### config.mk
export PLATFORM = ihp-sg13g2
export DESIGN_NAME = mskaes_128bits_ks_ctrl_flat
export DESIGN_NICKNAME = d
export VERILOG_FILES = /design/src/rtl/mskaes_ks_pkg.sv /design/src/rtl/mskaes_128bits_ks_ctrl_if.sv /design/src/rtl/mskaes_rcon_gen.sv /design/src/rtl/mskaes_128bits_ks_ctrl.sv /design/src/flat_wrapper.sv
export SDC_FILE = /design/constraint.sdc
export NUM_CORES = 1
export LEC_CHECK = 0
export ABC_AREA = 1
export BUFFER_PORTS_ARGS = -buffer_cell sg13g2_buf_2
export CAP_MARGIN = 10
export CORE_AREA = 30 30 93 96
export CTS_CLUSTER_DIAMETER = 200
export DETAILED_ROUTE_END_ITERATION = 8
export DIE_AREA = 0 0 123 126
export PLACE_DENSITY = 0.54
export REMOVE_ABC_BUFFERS = 1
export SYNTH_ARGS = -nofsm -noshare
export SYNTH_HDL_FRONTEND = slang
export SYNTH_SLANG_ARGS = --single-unit
### constraint.sdc
create_clock -name clk -period 0.9 [get_ports clk]
set_input_delay 0.045 -clock clk [delete_from_list [all_inputs] [get_ports clk]]
set_output_delay 0.045 -clock clk [all_outputs]
set_load 0.01 [all_outputs]
### src/rtl/mskaes_ks_pkg.sv
// rtl/mskaes_ks_pkg.sv - shared types, round count, RCON table and masked encoding helper for the AES-128 key-schedule sequencer
package mskaes_ks_pkg;

    typedef enum logic [1:0] {
        IDLE  = 2'd0,
        LOAD  = 2'd1,
        ROUND = 2'd2,
        DONE  = 2'd3
    } ks_state_t;

    localparam int NROUNDS = 10;

    // Entry 0 is unused; rounds index 1..10.
    localparam logic [10:0][7:0] RCON = {
        8'h36, 8'h1B, 8'h80, 8'h40, 8'h20,
        8'h10, 8'h08, 8'h04, 8'h02, 8'h01, 8'h00
    };

    // Bit pos of the d-share encoding of a public byte: share 0 carries the bit, other shares are zero.
    function automatic logic mask_encode_bit(input logic [7:0] v, input int unsigned pos, input int unsigned d);
        return ((pos % d) == 0) ? v[3'(pos / d)] : 1'b0;
    endfunction

endpackage

### src/rtl/mskaes_128bits_ks_ctrl_if.sv
// rtl/mskaes_128bits_ks_ctrl_if.sv - control/status bundle between the key-schedule sequencer and its user
interface mskaes_128bits_ks_ctrl_if #(
    parameter int d = 2
);
    logic           start;
    logic           abort;
    logic           ready;
    logic           busy;
    logic           sel_load;
    logic           key_reg_en;
    logic [8*d-1:0] sh_RCON;
    logic           rk_valid;
    logic [3:0]     rk_idx;
    logic           rnd_req;
    logic           done;

    modport master (
        output start, abort,
        input  ready, busy, sel_load, key_reg_en, sh_RCON, rk_valid, rk_idx, rnd_req, done
    );

    modport slave (
        input  start, abort,
        output ready, busy, sel_load, key_reg_en, sh_RCON, rk_valid, rk_idx, rnd_req, done
    );
endinterface

### src/rtl/mskaes_rcon_gen.sv
// rtl/mskaes_rcon_gen.sv - masked RCON lookup, zero whenever not enabled
module mskaes_rcon_gen
    import mskaes_ks_pkg::*;
#(
    parameter int d = 2
) (
    input  logic [3:0]     i_rnd,
    input  logic           i_en,
    output logic [8*d-1:0] o_sh_rcon
);
    logic [7:0] w_rcon;

    assign w_rcon = (i_rnd <= 4'(NROUNDS)) ? RCON[i_rnd] : 8'h00;

    always_comb begin
        o_sh_rcon = '0;
        if (i_en) begin
            for (int i = 0; i < 8*d; i++) begin
                o_sh_rcon[i] = mask_encode_bit(w_rcon, i, d);
            end
        end
    end
endmodule

### src/rtl/mskaes_128bits_ks_ctrl.sv
// rtl/mskaes_128bits_ks_ctrl.sv - masked AES-128 key-schedule sequencer; MSKAES_KS_RND_GATE_EN gates rnd_req to LOAD/ROUND
module mskaes_128bits_ks_ctrl
    import mskaes_ks_pkg::*;
#(
    parameter int d       = 2,
    parameter int LATENCY = 4
) (
    input  logic                    clk,
    input  logic                    rst_n,
    mskaes_128bits_ks_ctrl_if.slave bus
);
    localparam int              CW       = (LATENCY > 1) ? $clog2(LATENCY) : 1;
    localparam logic [CW-1:0]   CYC_LAST = CW'(LATENCY - 1);

    ks_state_t      r_state, w_state_nxt;
    logic [3:0]     r_rnd, w_rnd_nxt;
    logic [CW-1:0]  r_cyc, w_cyc_nxt;
    logic           w_first, w_last;

    logic           w_ready, w_busy, w_sel_load, w_key_reg_en;
    logic           w_rk_valid, w_done, w_rcon_en;
    logic [3:0]     w_rk_idx;
    logic [8*d-1:0] w_sh_rcon;

    assign w_first = (r_cyc == '0);
    assign w_last  = (r_cyc == CYC_LAST);

    always_ff @(posedge clk or negedge rst_n) begin
        if (!rst_n) begin
            r_state <= IDLE;
            r_rnd   <= 4'd1;
            r_cyc   <= '0;
        end else begin
            r_state <= w_state_nxt;
            r_rnd   <= w_rnd_nxt;
            r_cyc   <= w_cyc_nxt;
        end
    end

    always_comb begin
        w_state_nxt = r_state;
        w_rnd_nxt   = r_rnd;
        w_cyc_nxt   = r_cyc;
        if (bus.abort) begin
            w_state_nxt = IDLE;
            w_rnd_nxt   = 4'd1;
            w_cyc_nxt   = '0;
        end else begin
            case (r_state)
                IDLE: if (bus.start) w_state_nxt = LOAD;
                LOAD: begin
                    w_state_nxt = ROUND;
                    w_rnd_nxt   = 4'd1;
                    w_cyc_nxt   = '0;
                end
                ROUND: begin
                    if (w_last) begin
                        w_cyc_nxt = '0;
                        if (r_rnd == 4'(NROUNDS)) w_state_nxt = DONE;
                        else                      w_rnd_nxt   = r_rnd + 4'd1;
                    end else begin
                        w_cyc_nxt = r_cyc + CW'(1);
                    end
                end
                DONE: begin
                    w_state_nxt = IDLE;
                    w_rnd_nxt   = 4'd1;
                    w_cyc_nxt   = '0;
                end
                default: w_state_nxt = IDLE;
            endcase
        end
    end

    always_comb begin
        w_ready      = 1'b0;
        w_busy       = 1'b0;
        w_sel_load   = 1'b0;
        w_key_reg_en = 1'b0;
        w_rk_valid   = 1'b0;
        w_rk_idx     = 4'd0;
        w_done       = 1'b0;
        w_rcon_en    = 1'b0;
        case (r_state)
            IDLE: w_ready = 1'b1;
            LOAD: begin
                w_busy       = 1'b1;
                w_sel_load   = 1'b1;
                w_key_reg_en = 1'b1;
            end
            ROUND: begin
                w_busy = 1'b1;
                if (w_first) begin
                    w_rk_valid = 1'b1;
                    w_rk_idx   = r_rnd - 4'd1;
                end
                // Key register captures the round output in the last pipeline cycle.
                if (w_last) begin
                    w_key_reg_en = 1'b1;
                    w_rcon_en    = 1'b1;
                end
            end
            DONE: begin
                w_busy     = 1'b1;
                w_done     = 1'b1;
                w_rk_valid = 1'b1;
                w_rk_idx   = 4'(NROUNDS);
            end
            default: ;
        endcase
    end

    mskaes_rcon_gen #(.d(d)) u_rcon_gen (
        .i_rnd     (r_rnd),
        .i_en      (w_rcon_en),
        .o_sh_rcon (w_sh_rcon)
    );

    assign bus.ready      = w_ready;
    assign bus.busy       = w_busy;
    assign bus.sel_load   = w_sel_load;
    assign bus.key_reg_en = w_key_reg_en;
    assign bus.sh_RCON    = w_sh_rcon;
    assign bus.rk_valid   = w_rk_valid;
    assign bus.rk_idx     = w_rk_idx;
    assign bus.done       = w_done;

`ifdef MSKAES_KS_RND_GATE_EN
    assign bus.rnd_req = (r_state == LOAD) || (r_state == ROUND);
`else
    assign bus.rnd_req = 1'b1;
`endif
endmodule
### src/flat_wrapper.sv
// flat-port wrapper written by rule: the top's interface ports become plain ports
module mskaes_128bits_ks_ctrl_flat import mskaes_ks_pkg::*;
#(
    parameter int d       = 2,
    parameter int LATENCY = 4
)
  (clk, rst_n, bus_start, bus_abort, bus_ready, bus_busy, bus_sel_load, bus_key_reg_en, bus_sh_RCON, bus_rk_valid, bus_rk_idx, bus_rnd_req, bus_done);
  mskaes_128bits_ks_ctrl_if #(.d(d)) bus_i ();
  input  logic clk;
  input  logic rst_n;
  input wire logic [$bits(bus_i.start)-1:0] bus_start;
  input wire logic [$bits(bus_i.abort)-1:0] bus_abort;
  output wire logic [$bits(bus_i.ready)-1:0] bus_ready;
  output wire logic [$bits(bus_i.busy)-1:0] bus_busy;
  output wire logic [$bits(bus_i.sel_load)-1:0] bus_sel_load;
  output wire logic [$bits(bus_i.key_reg_en)-1:0] bus_key_reg_en;
  output wire logic [$bits(bus_i.sh_RCON)-1:0] bus_sh_RCON;
  output wire logic [$bits(bus_i.rk_valid)-1:0] bus_rk_valid;
  output wire logic [$bits(bus_i.rk_idx)-1:0] bus_rk_idx;
  output wire logic [$bits(bus_i.rnd_req)-1:0] bus_rnd_req;
  output wire logic [$bits(bus_i.done)-1:0] bus_done;
  assign bus_i.start = bus_start;
  assign bus_i.abort = bus_abort;
  assign bus_ready = bus_i.ready;
  assign bus_busy = bus_i.busy;
  assign bus_sel_load = bus_i.sel_load;
  assign bus_key_reg_en = bus_i.key_reg_en;
  assign bus_sh_RCON = bus_i.sh_RCON;
  assign bus_rk_valid = bus_i.rk_valid;
  assign bus_rk_idx = bus_i.rk_idx;
  assign bus_rnd_req = bus_i.rnd_req;
  assign bus_done = bus_i.done;
  mskaes_128bits_ks_ctrl #(.d(d), .LATENCY(LATENCY)) u_core (.clk(clk), .rst_n(rst_n), .bus(bus_i));
endmodule
==> results.tsv, run 1 <==
stage	metric	value	unit
run_status	status	finished with violations	
run_status	failing checks	setup timing	
layout	final cell count without fillers	164	
worst_setup_path	maximum fanout along the worst path	7	
pwr	Pleak	143.6	nW
clocking	Worst-Skew Late Latency	0.16	ns
global_routing	vias in the first global route	808	
synth	Yosys reg bits	8	
global_routing	busiest grt layer	Metal2	
floorplan	Die X	123	um
timing	clk_skew	0.005572	ns
synth	leading area contributor after synthesis	dfrbpq_1	
layout	# diodes	0	
timing	final setup margin	-0.05084	ns
detailed_routing	final wirelength	3600	um
timing	Final Critical Period	0.9508	ns
timing	max-fanout violation count	0	
worst_setup_path	CP Buf/Inv Count	3	
synth	warning count from the yosys run	1	
placed_design	dpl cell area	0.001511	mm2
synth	Most used DFF post-synth	dfrbpq_1	
detailed_routing	Via-to-Cell Ratio	5.018	
worst_setup_path	CP startpoint kind	flip-flop	
worst_setup_path	Setup crit end kind	output pin	
worst_setup_path	r2r setup slk	0.05	ns
global_routing	first-pass GRT wire length	5133	um
global_routing	GRT Metal4 Usage	0	%
timing	slew margin rel.	92.80	%
pwr	VDD IR-drop max	0.01153	V
detailed_routing	wl on Metal2	2056	um
global_routing	routing usage on Metal2	8.007	%
clocking	CTS Hold Bufs	0	
pwr	pwr/cell area	588.9	mW/mm2
detailed_routing	# DRC	0	
timing	Tcrit/Tclk final	105.6	%
timing	Max Clk Rate	1052	MHz
worst_setup_path	Worst path slowest cell	dfrbpq_1	
pwr	Tot Pwr	1.060	mW
synth	mapped cell area	0.001310	mm2
floorplan	n_taps	0	
floorplan	Core Area	0.004010	mm2
worst_setup_path	Worst R2R Path Depth	7	
synth	sequential-to-total area share from yosys stat	29.92	%
floorplan	DIE HEIGHT	126	um
synth	Yosys top cell area share	29.92	%
worst_setup_path	CP arrival	0.91	ns
detailed_routing	routed wl Metal4	73	um
detailed_routing	Pre-antenna DRT Iters	4	
layout	FILL cells	269	
worst_setup_path	CP Cell Sequence	buf_1, inv_1, nand2_1, o21ai_1, nor2b_1, buf_2	
placed_design	placed insts	145	
synth	most area-consuming cells after synthesis	dfrbpq_1, nand2_1, nor2_1	
worst_setup_path	Setup Crit Path Kind	reg2out	
worst_setup_path	CP max stage delay	0.19	ns
synth	Avg Inst Size Synth	11.01	um2
global_routing	pin count of the biggest net entering global routing	9	
hold_path	Hold Crit Class	in2reg	
clocking	Reg clk slew, reported paths	0.05	ns
clocking	H-tree depth	1	
clocking	CTS Sinks	8	
timing	setup TNS	-0.3140	ns
layout	share of cells above drive strength 1	40.85	%
placed_design	GP Congestion	0.5012	
layout	Post-layout nets	170	
clocking	CTS buffer count	3	
clocking	CTS root buffer	buf_2	
detailed_routing	DR WL Metal3	1469	um
timing	Hold WS	0.03541	ns
synth	synth cell count leaders	nand2_1, nor2_1, inv_1	
synth	most numerous cell in the Yosys netlist	nand2_1	
global_routing	GR Util Metal3	4.570	%
detailed_routing	DR WL/cell	21.95	um
timing	Final Hold Fails	0	
detailed_routing	DR vias	823	
timing	worst-margin pin slew	0.1807	ns
layout	Area Growth Syn to Fin	37.40	%
clocking	CTS tree	done	
timing	RSZ-0062 raised after global routing	true	
layout	final instance area	0.001800	mm2
synth	Cells after Synth	119	
global_routing	gr ovfl total	0	
floorplan	die footprint	0.01550	mm2
run	Max-Cap Viols	0	
synth	library cells used by synthesis	23	
placed_design	port bufs	21	
global_routing	Tot GR Track Use	3.035	%
worst_setup_path	crit-path leading delay family	buffers and inverters	
timing	Slew Viols, Final	0	
hold_path	Hold Crit Depth	2	
worst_setup_path	WP depth	6	
worst_setup_path	CP Data Required Time	0.85	ns
floorplan	Boundary Pins	31	
detailed_routing	Initial DRC Count	42	
clocking	clock tree buffer depth	2	
floorplan	Initial Util	32.67	%
floorplan	num rows	17	
global_routing	initial antenna violation count	0	
timing	final setup violating endpoints	9	
placed_design	dpl hpwl	2813	um
detailed_routing	post-route ant nets	0	
-- power by group --
part / total, mW / internal [mW] / switching (mW)
registers: 0.581 / 0.553 / 0.0276
logic: 0.337 / 0.153 / 0.183
clock network: 0.142 / 0.0659 / 0.0763
total: 1.06 / 0.773 / 0.287
-- layer usage --
metal   vias up  part of all wire, %
Metal2      358                   57
Metal3       17                   41
Metal5        -                    0
Metal4        0                  2.0
Metal1      448                    -
-- registers in the layout (all words and copies together), names as in the netlist --
name	flops
u_core.r_state	2
u_core.r_rnd	4
u_core.r_cyc	2
-- worst register-to-register path, delay by kind of cell (launching register included) --
kind / cells / stage delay (ns)
AND/OR/NAND/NOR: 4 / 0.25
flip-flops: 1 / 0.20
AO/OA/AOI/OAI: 1 / 0.10
buffers and inverters: 2 / 0.20
-- cells in the final DEF (no fill, tap or decap), types with 2 or more instances in the layout --
cell type and instances:
a21oi_1 8, inv_1 13, nor3_1 2, nand3_1 5
nor3_2 3, nor4_2 2, tielo 8, nor2b_1 2
nor2_2 8, xnor2_1 2, buf_1 20, dfrbpq_1 2
buf_4 2, buf_2 27, dfrbpq_2 6, o21ai_1 4
inv_2 2, nand2_1 15, nor2_1 13, nand2_2 14
-- layout make-up --
class | count | area (um2) | share of cell area [%]
timing repair buffer | 47 | 415.5 | 23.08
tie | 9 | 65.32 | 3.629
multi-input combinational | 82 | 803.8 | 44.66
clock buffer | 3 | 27.22 | 1.512
sequential | 8 | 402.8 | 22.38
inverter | 15 | 85.28 | 4.738
-- cells by family after synthesis --
group	Yosys count	synth area share, %
simple gates	66	41.14
buf+inv	27	15.79
compound gates	14	9.831
flops	8	29.92
xor+xnor	2	2.216
other cells	2	1.108
-- worst paths after layout --
check / start / to
worst max-delay path: u_core.r_rnd[3]$_DFFE_PN0P_ / bus_sh_RCON[6]
worst min-delay path: bus_abort / u_core.r_state[1]$_DFFE_PN0P_
min in group asynchronous: rst_n / u_core.r_cyc[1]$_DFFE_PN0P_
worst max register to register: u_core.r_cyc[1]$_DFFE_PN0P_ / u_core.r_rnd[2]$_DFFE_PN0P_
worst min register to register: u_core.r_rnd[2]$_DFFE_PN0P_ / u_core.r_rnd[2]$_DFFE_PN0P_
max in group asynchronous: rst_n / u_core.r_rnd[3]$_DFFE_PN0P_
-- repair_timing --
| action | CTS | global route |
|---|---|---|
| pin swaps | 2 | 8 |
| gates cloned | 0 | 0 |
| setup buffers | 11 | 7 |
| resized for setup | 11 | 23 |
| endpoints found under the setup margin | 13 | 19 |
-- stage by stage --
| stage | setup slack [ns] | util, % |
|---|---|---|
| 2_1_floorplan | 0.09917 | - |
| 5_1_grt | -0.1516 | 44.89 |
| 3_5_place_dp | 0.01265 | 37.69 |
| 3_3_place_gp | 0.02251 | 37.69 |
| 4_1_cts | -0.05562 | 41.67 |
| 6_report | -0.05084 | 44.89 |
(Power assumes the default switching activity.)
==> run 2: changes to the inputs <==
==> constraint.sdc (replaced) <==
create_clock -name clk -period 0.9 [get_ports clk]
set_input_delay 0.045 -clock clk [delete_from_list [all_inputs] [get_ports clk]]
set_output_delay 0.045 -clock clk [all_outputs]
set_load 0.05 [all_outputs]
==> run 2 against run 1 <==
Hold slack better by 0.014 ns. Largest power group unchanged. The flow still finishes with violations (setup timing). Sequential power about the same. Combinational power up 41%. Largest cell class unchanged. Sequential share of layout area down 2.5 points. Wire length up 4.6%. Die area unchanged. Cell count up 3.0%. Critical path depth up 1. Power up 13%. Non-clock buffer count up 5.
==> results.tsv, run 2 (synthesized netlist as in run 1, its figures left out) <==
stage	metric	value	unit
run	Max-Cap Viols	0	
timing	Tcrit/Tclk final	116.0	%
timing	RSZ-0062 raised after global routing	true	
floorplan	Initial Util	32.67	%
worst_setup_path	CP arrival	1.00	ns
floorplan	num rows	17	
timing	Final Critical Period	1.044	ns
timing	final setup violating endpoints	14	
worst_setup_path	maximum fanout along the worst path	3	
floorplan	DIE HEIGHT	126	um
layout	final instance area	0.002029	mm2
pwr	Tot Pwr	1.200	mW
placed_design	GP Congestion	0.4961	
clocking	Reg clk slew, reported paths	0.05	ns
clocking	CTS tree	done	
pwr	pwr/cell area	591.6	mW/mm2
clocking	clock tree buffer depth	2	
detailed_routing	highest routed layer	Metal4	
clocking	H-tree depth	1	
layout	FILL cells	257	
layout	commonest non-fill, non-tap cell in the layout	nand2_1	
worst_setup_path	CP Data Required Time	0.85	ns
layout	Area Growth Syn to Fin	54.85	%
timing	slew margin rel.	92.80	%
clocking	CTS Hold Bufs	0	
worst_setup_path	CP max stage delay	0.20	ns
floorplan	Boundary Pins	31	
detailed_routing	Via-to-Cell Ratio	5.107	
detailed_routing	wl on Metal2	2251	um
run_status	status	finished with violations	
layout	register with the most flip-flops	u_core.r_rnd	
global_routing	initial antenna violation count	0	
detailed_routing	DR WL/cell	22.27	um
floorplan	die footprint	0.01550	mm2
detailed_routing	routed wl Metal4	75	um
timing	final setup margin	-0.1436	ns
layout	Post-layout nets	175	
placed_design	dpl hpwl	2816	um
clocking	CTS buffer count	3	
timing	max-fanout violation count	0	
timing	Final Hold Fails	0	
timing	Max Clk Rate	958.3	MHz
pwr	VDD IR-drop max	0.005283	V
clocking	CTS root buffer	buf_2	
worst_setup_path	CP Buf/Inv Count	4	
worst_setup_path	crit-path leading delay family	buffers and inverters	
placed_design	port bufs	21	
detailed_routing	DR WL Metal3	1437	um
layout	# diodes	0	
layout	share of cells above drive strength 1	39.64	%
detailed_routing	Initial DRC Count	46	
detailed_routing	post-route ant nets	0	
detailed_routing	Pre-antenna DRT Iters	4	
layout	commonest cells after routing, fill and taps aside	nand2_1, buf_1, buf_2	
worst_setup_path	Setup crit end kind	output pin	
layout	max FFs per register	4	
run_status	failing checks	setup timing	
clocking	Worst-Skew Late Latency	0.15	ns
detailed_routing	DR vias	863	
timing	Slew Viols, Final	0	
worst_setup_path	CP Cell Sequence	nand2_2, inv_2, nand3_1, buf_2, buf_1, nor3_2, buf_8	
floorplan	Die X	123	um
floorplan	Core Area	0.004010	mm2
pwr	Pleak	135.2	nW
timing	clk_skew	0.0002719	ns
global_routing	Tot GR Track Use	3.209	%
worst_setup_path	CP startpoint kind	flip-flop	
placed_design	dpl cell area	0.001571	mm2
clocking	CTS Sinks	8	
detailed_routing	final wirelength	3764	um
layout	top flop regs	u_core.r_rnd x4, u_core.r_cyc x2, u_core.r_state x2	
global_routing	pin count of the biggest net entering global routing	9	
timing	worst-margin pin slew	0.1807	ns
hold_path	Hold Crit Class	in2reg	
floorplan	n_taps	0	
global_routing	gr ovfl total	0	
worst_setup_path	Worst path slowest cell	dfrbpq_2	
worst_setup_path	Setup Crit Path Kind	reg2out	
global_routing	first-pass GRT wire length	5544	um
detailed_routing	# DRC	0	
global_routing	vias in the first global route	873	
layout	utilization after layout	50.59	%
==> run 2: cell types whose count changed in the layout (fill, tap and decap cells not counted), moves of 7 or more <==
cell / delta
nand2_2: -7
buf_8: +13
nand2_1: +7
buf_2: -10
==> run 2: report_power, final <==
group,internal [mW],total (mW),switching (mW)
logic,0.197,0.476,0.279
registers,0.555,0.584,0.0289
clock network,0.0658,0.141,0.0748
total,0.817,1.20,0.383
==> run 2: final cells by class <==
type                    count  area [um2]  share of cell area, %
inverters                  15       85.28                  4.204
clock buffers               3       27.22                  1.342
tie cells                   9       65.32                  3.220
repair buffers             52       660.4                  32.56
flip-flops and latches      8       402.8                  19.86
multi-input cells          82       787.4                  38.82
==> run 2: timing repair <==
item,in CTS,in global routing
setup endpoints to repair,15,20
setup buffers,11,9
resized for setup,42,20
pin swaps,6,8
==> run 2: final timing paths <==
path / from / endpoint / slack (ns) / cells after the start
worst min register to register: u_core.r_rnd[2]$_DFFE_PN0P_ / u_core.r_rnd[2]$_DFFE_PN0P_ / 0.36 / 2
worst max register to register: u_core.r_rnd[1]$_DFFE_PN0P_ / u_core.r_rnd[3]$_DFFE_PN0P_ / 0.07 / 6
worst max-delay path: u_core.r_cyc[0]$_DFFE_PN0P_ / bus_sh_RCON[2] / -0.14 / 7
max in group asynchronous: rst_n / u_core.r_state[0]$_DFFE_PN0P_ / 0.73 / 1
min in group asynchronous: rst_n / u_core.r_rnd[1]$_DFFE_PN0P_ / 0.15 / 1
worst min-delay path: bus_abort / u_core.r_state[1]$_DFFE_PN0P_ / 0.05 / 2
==> run 2: metrics by stage <==
step | TNS, ns | instances | setup WS (ns) | hold slack, ns
floorplan | -1.360 | 114 | -0.2867 | 0.1037
global placement | 0 | 152 | 0.01445 | 0.2053
detailed placement | 0 | 152 | 0.008783 | 0.2083
CTS | -1.162 | 165 | -0.1035 | 0.04315
global route | -1.983 | 169 | -0.2042 | 0.04890
finish | -0.9744 | 169 | -0.1436 | 0.04948
==> run 2: per-layer routing <==
metal / track usage, % / vias to the layer above
Metal5: 0 / -
Metal3: 4.683 / 15
Metal2: 8.664 / 387
Metal4: 0 / 0
Metal1: - / 461
==> run 3: changes to the inputs <==
--- a/config.mk
+++ b/config.mk
@@ -12,7 +12,6 @@
 export CTS_CLUSTER_DIAMETER = 200
 export DETAILED_ROUTE_END_ITERATION = 8
 export DIE_AREA = 0 0 123 126
-export PLACE_DENSITY = 0.54
 export REMOVE_ABC_BUFFERS = 1
 export SYNTH_ARGS = -nofsm -noshare
 export SYNTH_HDL_FRONTEND = slang
==> run 3 against run 2 <==
The flow still finishes with violations (setup timing). Die area unchanged. Highest routed layer unchanged. Power down 1.7%. Count of clock-buffer cells in the layout unchanged. Wire length up 1.8%. Register-to-register slack worse by 0.07 ns. Critical path depth unchanged. Via count down 0.35%. Non-clock buffer count down 7.
==> results.tsv, run 3 (synthesized netlist as in run 1, its figures left out) <==
stage	metric	value	unit
timing	slew margin rel.	90.94	%
floorplan	DIE HEIGHT	126	um
detailed_routing	# DRC	0	
clocking	CTS Hold Bufs	0	
global_routing	pin count of the biggest net entering global routing	9	
clocking	H-tree depth	1	
run_status	status	finished with violations	
global_routing	first-pass GRT wire length	5356	um
detailed_routing	post-route ant nets	0	
timing	final setup margin	-0.1229	ns
floorplan	Boundary Pins	31	
hold_path	Hold Crit Depth	2	
clocking	clock tree buffer depth	2	
layout	commonest non-fill, non-tap cell in the layout	nand2_1	
global_routing	gr ovfl total	0	
pwr	Tot Pwr	1.179	mW
hold_path	Hold EP	u_core.r_state[1]$_DFFE_PN0P_	
placed_design	dpl cell area	0.001533	mm2
worst_setup_path	Setup crit end kind	output pin	
clocking	Worst-Skew Late Latency	0.15	ns
timing	Slew Viols, Final	0	
detailed_routing	DR WL/cell	23.64	um
layout	final instance area	0.001934	mm2
layout	top flop regs	u_core.r_rnd x4, u_core.r_cyc x2, u_core.r_state x2	
worst_setup_path	maximum fanout along the worst path	5	
run_status	failing checks	setup timing	
clocking	CTS buffer count	3	
global_routing	Tot GR Track Use	3.144	%
timing	final setup violating endpoints	14	
placed_design	dpl hpwl	2926	um
layout	commonest cells after routing, fill and taps aside	nand2_1, buf_1, buf_2	
worst_setup_path	dominant cell type by count on the critical path	buf_2	
timing	clk_skew	0.002545	ns
layout	Post-layout nets	168	
worst_setup_path	CP Data Required Time	0.85	ns
worst_setup_path	Worst R2R Path Depth	6	
worst_setup_path	CP arrival	0.98	ns
clocking	CTS Sinks	8	
global_routing	initial antenna violation count	0	
hold_path	hold path startpoint	bus_abort	
clocking	CTS tree	done	
detailed_routing	Initial DRC Count	38	
timing	Tcrit/Tclk final	113.7	%
floorplan	Die X	123	um
global_routing	vias in the first global route	793	
pwr	VDD IR-drop max	0.006700	V
layout	Area Growth Syn to Fin	47.65	%
timing	Final Hold Fails	0	
layout	share of cells above drive strength 1	39.51	%
timing	worst-margin pin slew	0.2271	ns
worst_setup_path	CP Buf/Inv Count	4	
pwr	pwr/cell area	609.8	mW/mm2
worst_setup_path	Worst path slowest cell	dfrbpq_2	
floorplan	die footprint	0.01550	mm2
hold_path	Hold Crit Class	in2reg	
worst_setup_path	r2r setup slk	0	ns
worst_setup_path	R2R Path End	u_core.r_rnd[0]$_DFFE_PN1P_	
floorplan	Core Area	0.004010	mm2
placed_design	GP Congestion	0.4982	
timing	setup TNS	-1.325	ns
timing	RSZ-0062 raised after global routing	true	
floorplan	n_taps	0	
floorplan	num rows	17	
worst_setup_path	R2R Path Start	u_core.r_cyc[0]$_DFFE_PN0P_	
placed_design	port bufs	21	
worst_setup_path	CP startpoint kind	flip-flop	
clocking	Reg clk slew, reported paths	0.05	ns
timing	max-fanout violation count	0	
detailed_routing	DR vias	860	
layout	utilization after layout	48.24	%
detailed_routing	Pre-antenna DRT Iters	4	
detailed_routing	Via-to-Cell Ratio	5.309	
worst_setup_path	CP max stage delay	0.20	ns
pwr	Pleak	141.7	nW
worst_setup_path	crit-path leading delay family	buffers and inverters	
layout	max FFs per register	4	
worst_setup_path	CP Cell Sequence	nand2_2, inv_2, nand3_1, buf_2, buf_2, nor4_2, buf_8	
worst_setup_path	Setup Crit Path Kind	reg2out	
timing	Max Clk Rate	977.6	MHz
floorplan	Initial Util	32.67	%
run	Max-Cap Viols	0	
layout	register with the most flip-flops	u_core.r_rnd	
clocking	CTS root buffer	buf_2	
timing	Final Critical Period	1.023	ns
layout	# diodes	0	
detailed_routing	final wirelength	3830	um
run 3: cell types whose count changed in the layout (fill, tap and decap cells not counted), sizes merged:
cell  delta
buf      -7
run 3: layout make-up:
| type | instances | area [um2] |
|---|---|---|
| repair buffers | 45 | 566.1 |
| multi-input cells | 82 | 785.6 |
| inverters | 15 | 87.09 |
| flip-flops and latches | 8 | 402.8 |
| fillers | 257 | 2076 |
| clock buffers | 3 | 27.22 |
| tie cells | 9 | 65.32 |
run 3: through the flow:
stage | instances | setup slack, ns | hold WS (ns)
detailed placement | 149 | 0.002536 | 0.2019
global placement | 149 | 0.03819 | 0.1955
finish | 162 | -0.1229 | 0.04112
CTS | 159 | -0.1209 | 0.03604
floorplan | 114 | -0.2867 | 0.1037
global route | 162 | -0.2132 | 0.02971
run 3: report_power, final:
part	internal, mW	switching (mW)
sequential	0.553	0.0286
clock	0.0660	0.0808
combinational	0.168	0.282
run 3: worst max-delay path by stage:
stage / startpoint / to / cells after the start
2_1_floorplan: u_core.r_cyc[0]$_DFFE_PN0P_ / bus_sh_RCON[0] / 4
3_3_place_gp: u_core.r_cyc[1]$_DFFE_PN0P_ / bus_sh_RCON[6] / 7
3_5_place_dp: u_core.r_cyc[1]$_DFFE_PN0P_ / bus_sh_RCON[6] / 7
4_1_cts: u_core.r_cyc[0]$_DFFE_PN0P_ / bus_sh_RCON[8] / 7
5_1_grt: u_core.r_cyc[0]$_DFFE_PN0P_ / bus_sh_RCON[0] / 6
6_report: u_core.r_cyc[0]$_DFFE_PN0P_ / bus_sh_RCON[14] / 7
run 3: layer usage:
layer	vias to the layer above	GRT usage, %	routed length (um)
Metal2	393	9.740	2435
Metal4	0	0.05976	117
Metal3	22	3.602	1277
Metal5	-	0	0
Metal1	445	-	-
run 3: repair_timing:
item                       in CTS  in global routing
hold endpoints to repair        0                  0
setup endpoints to repair      14                 19
pin swaps                       4                  5
resized for setup              36                 21
setup buffers                   7                  4
cloned                          0                  0
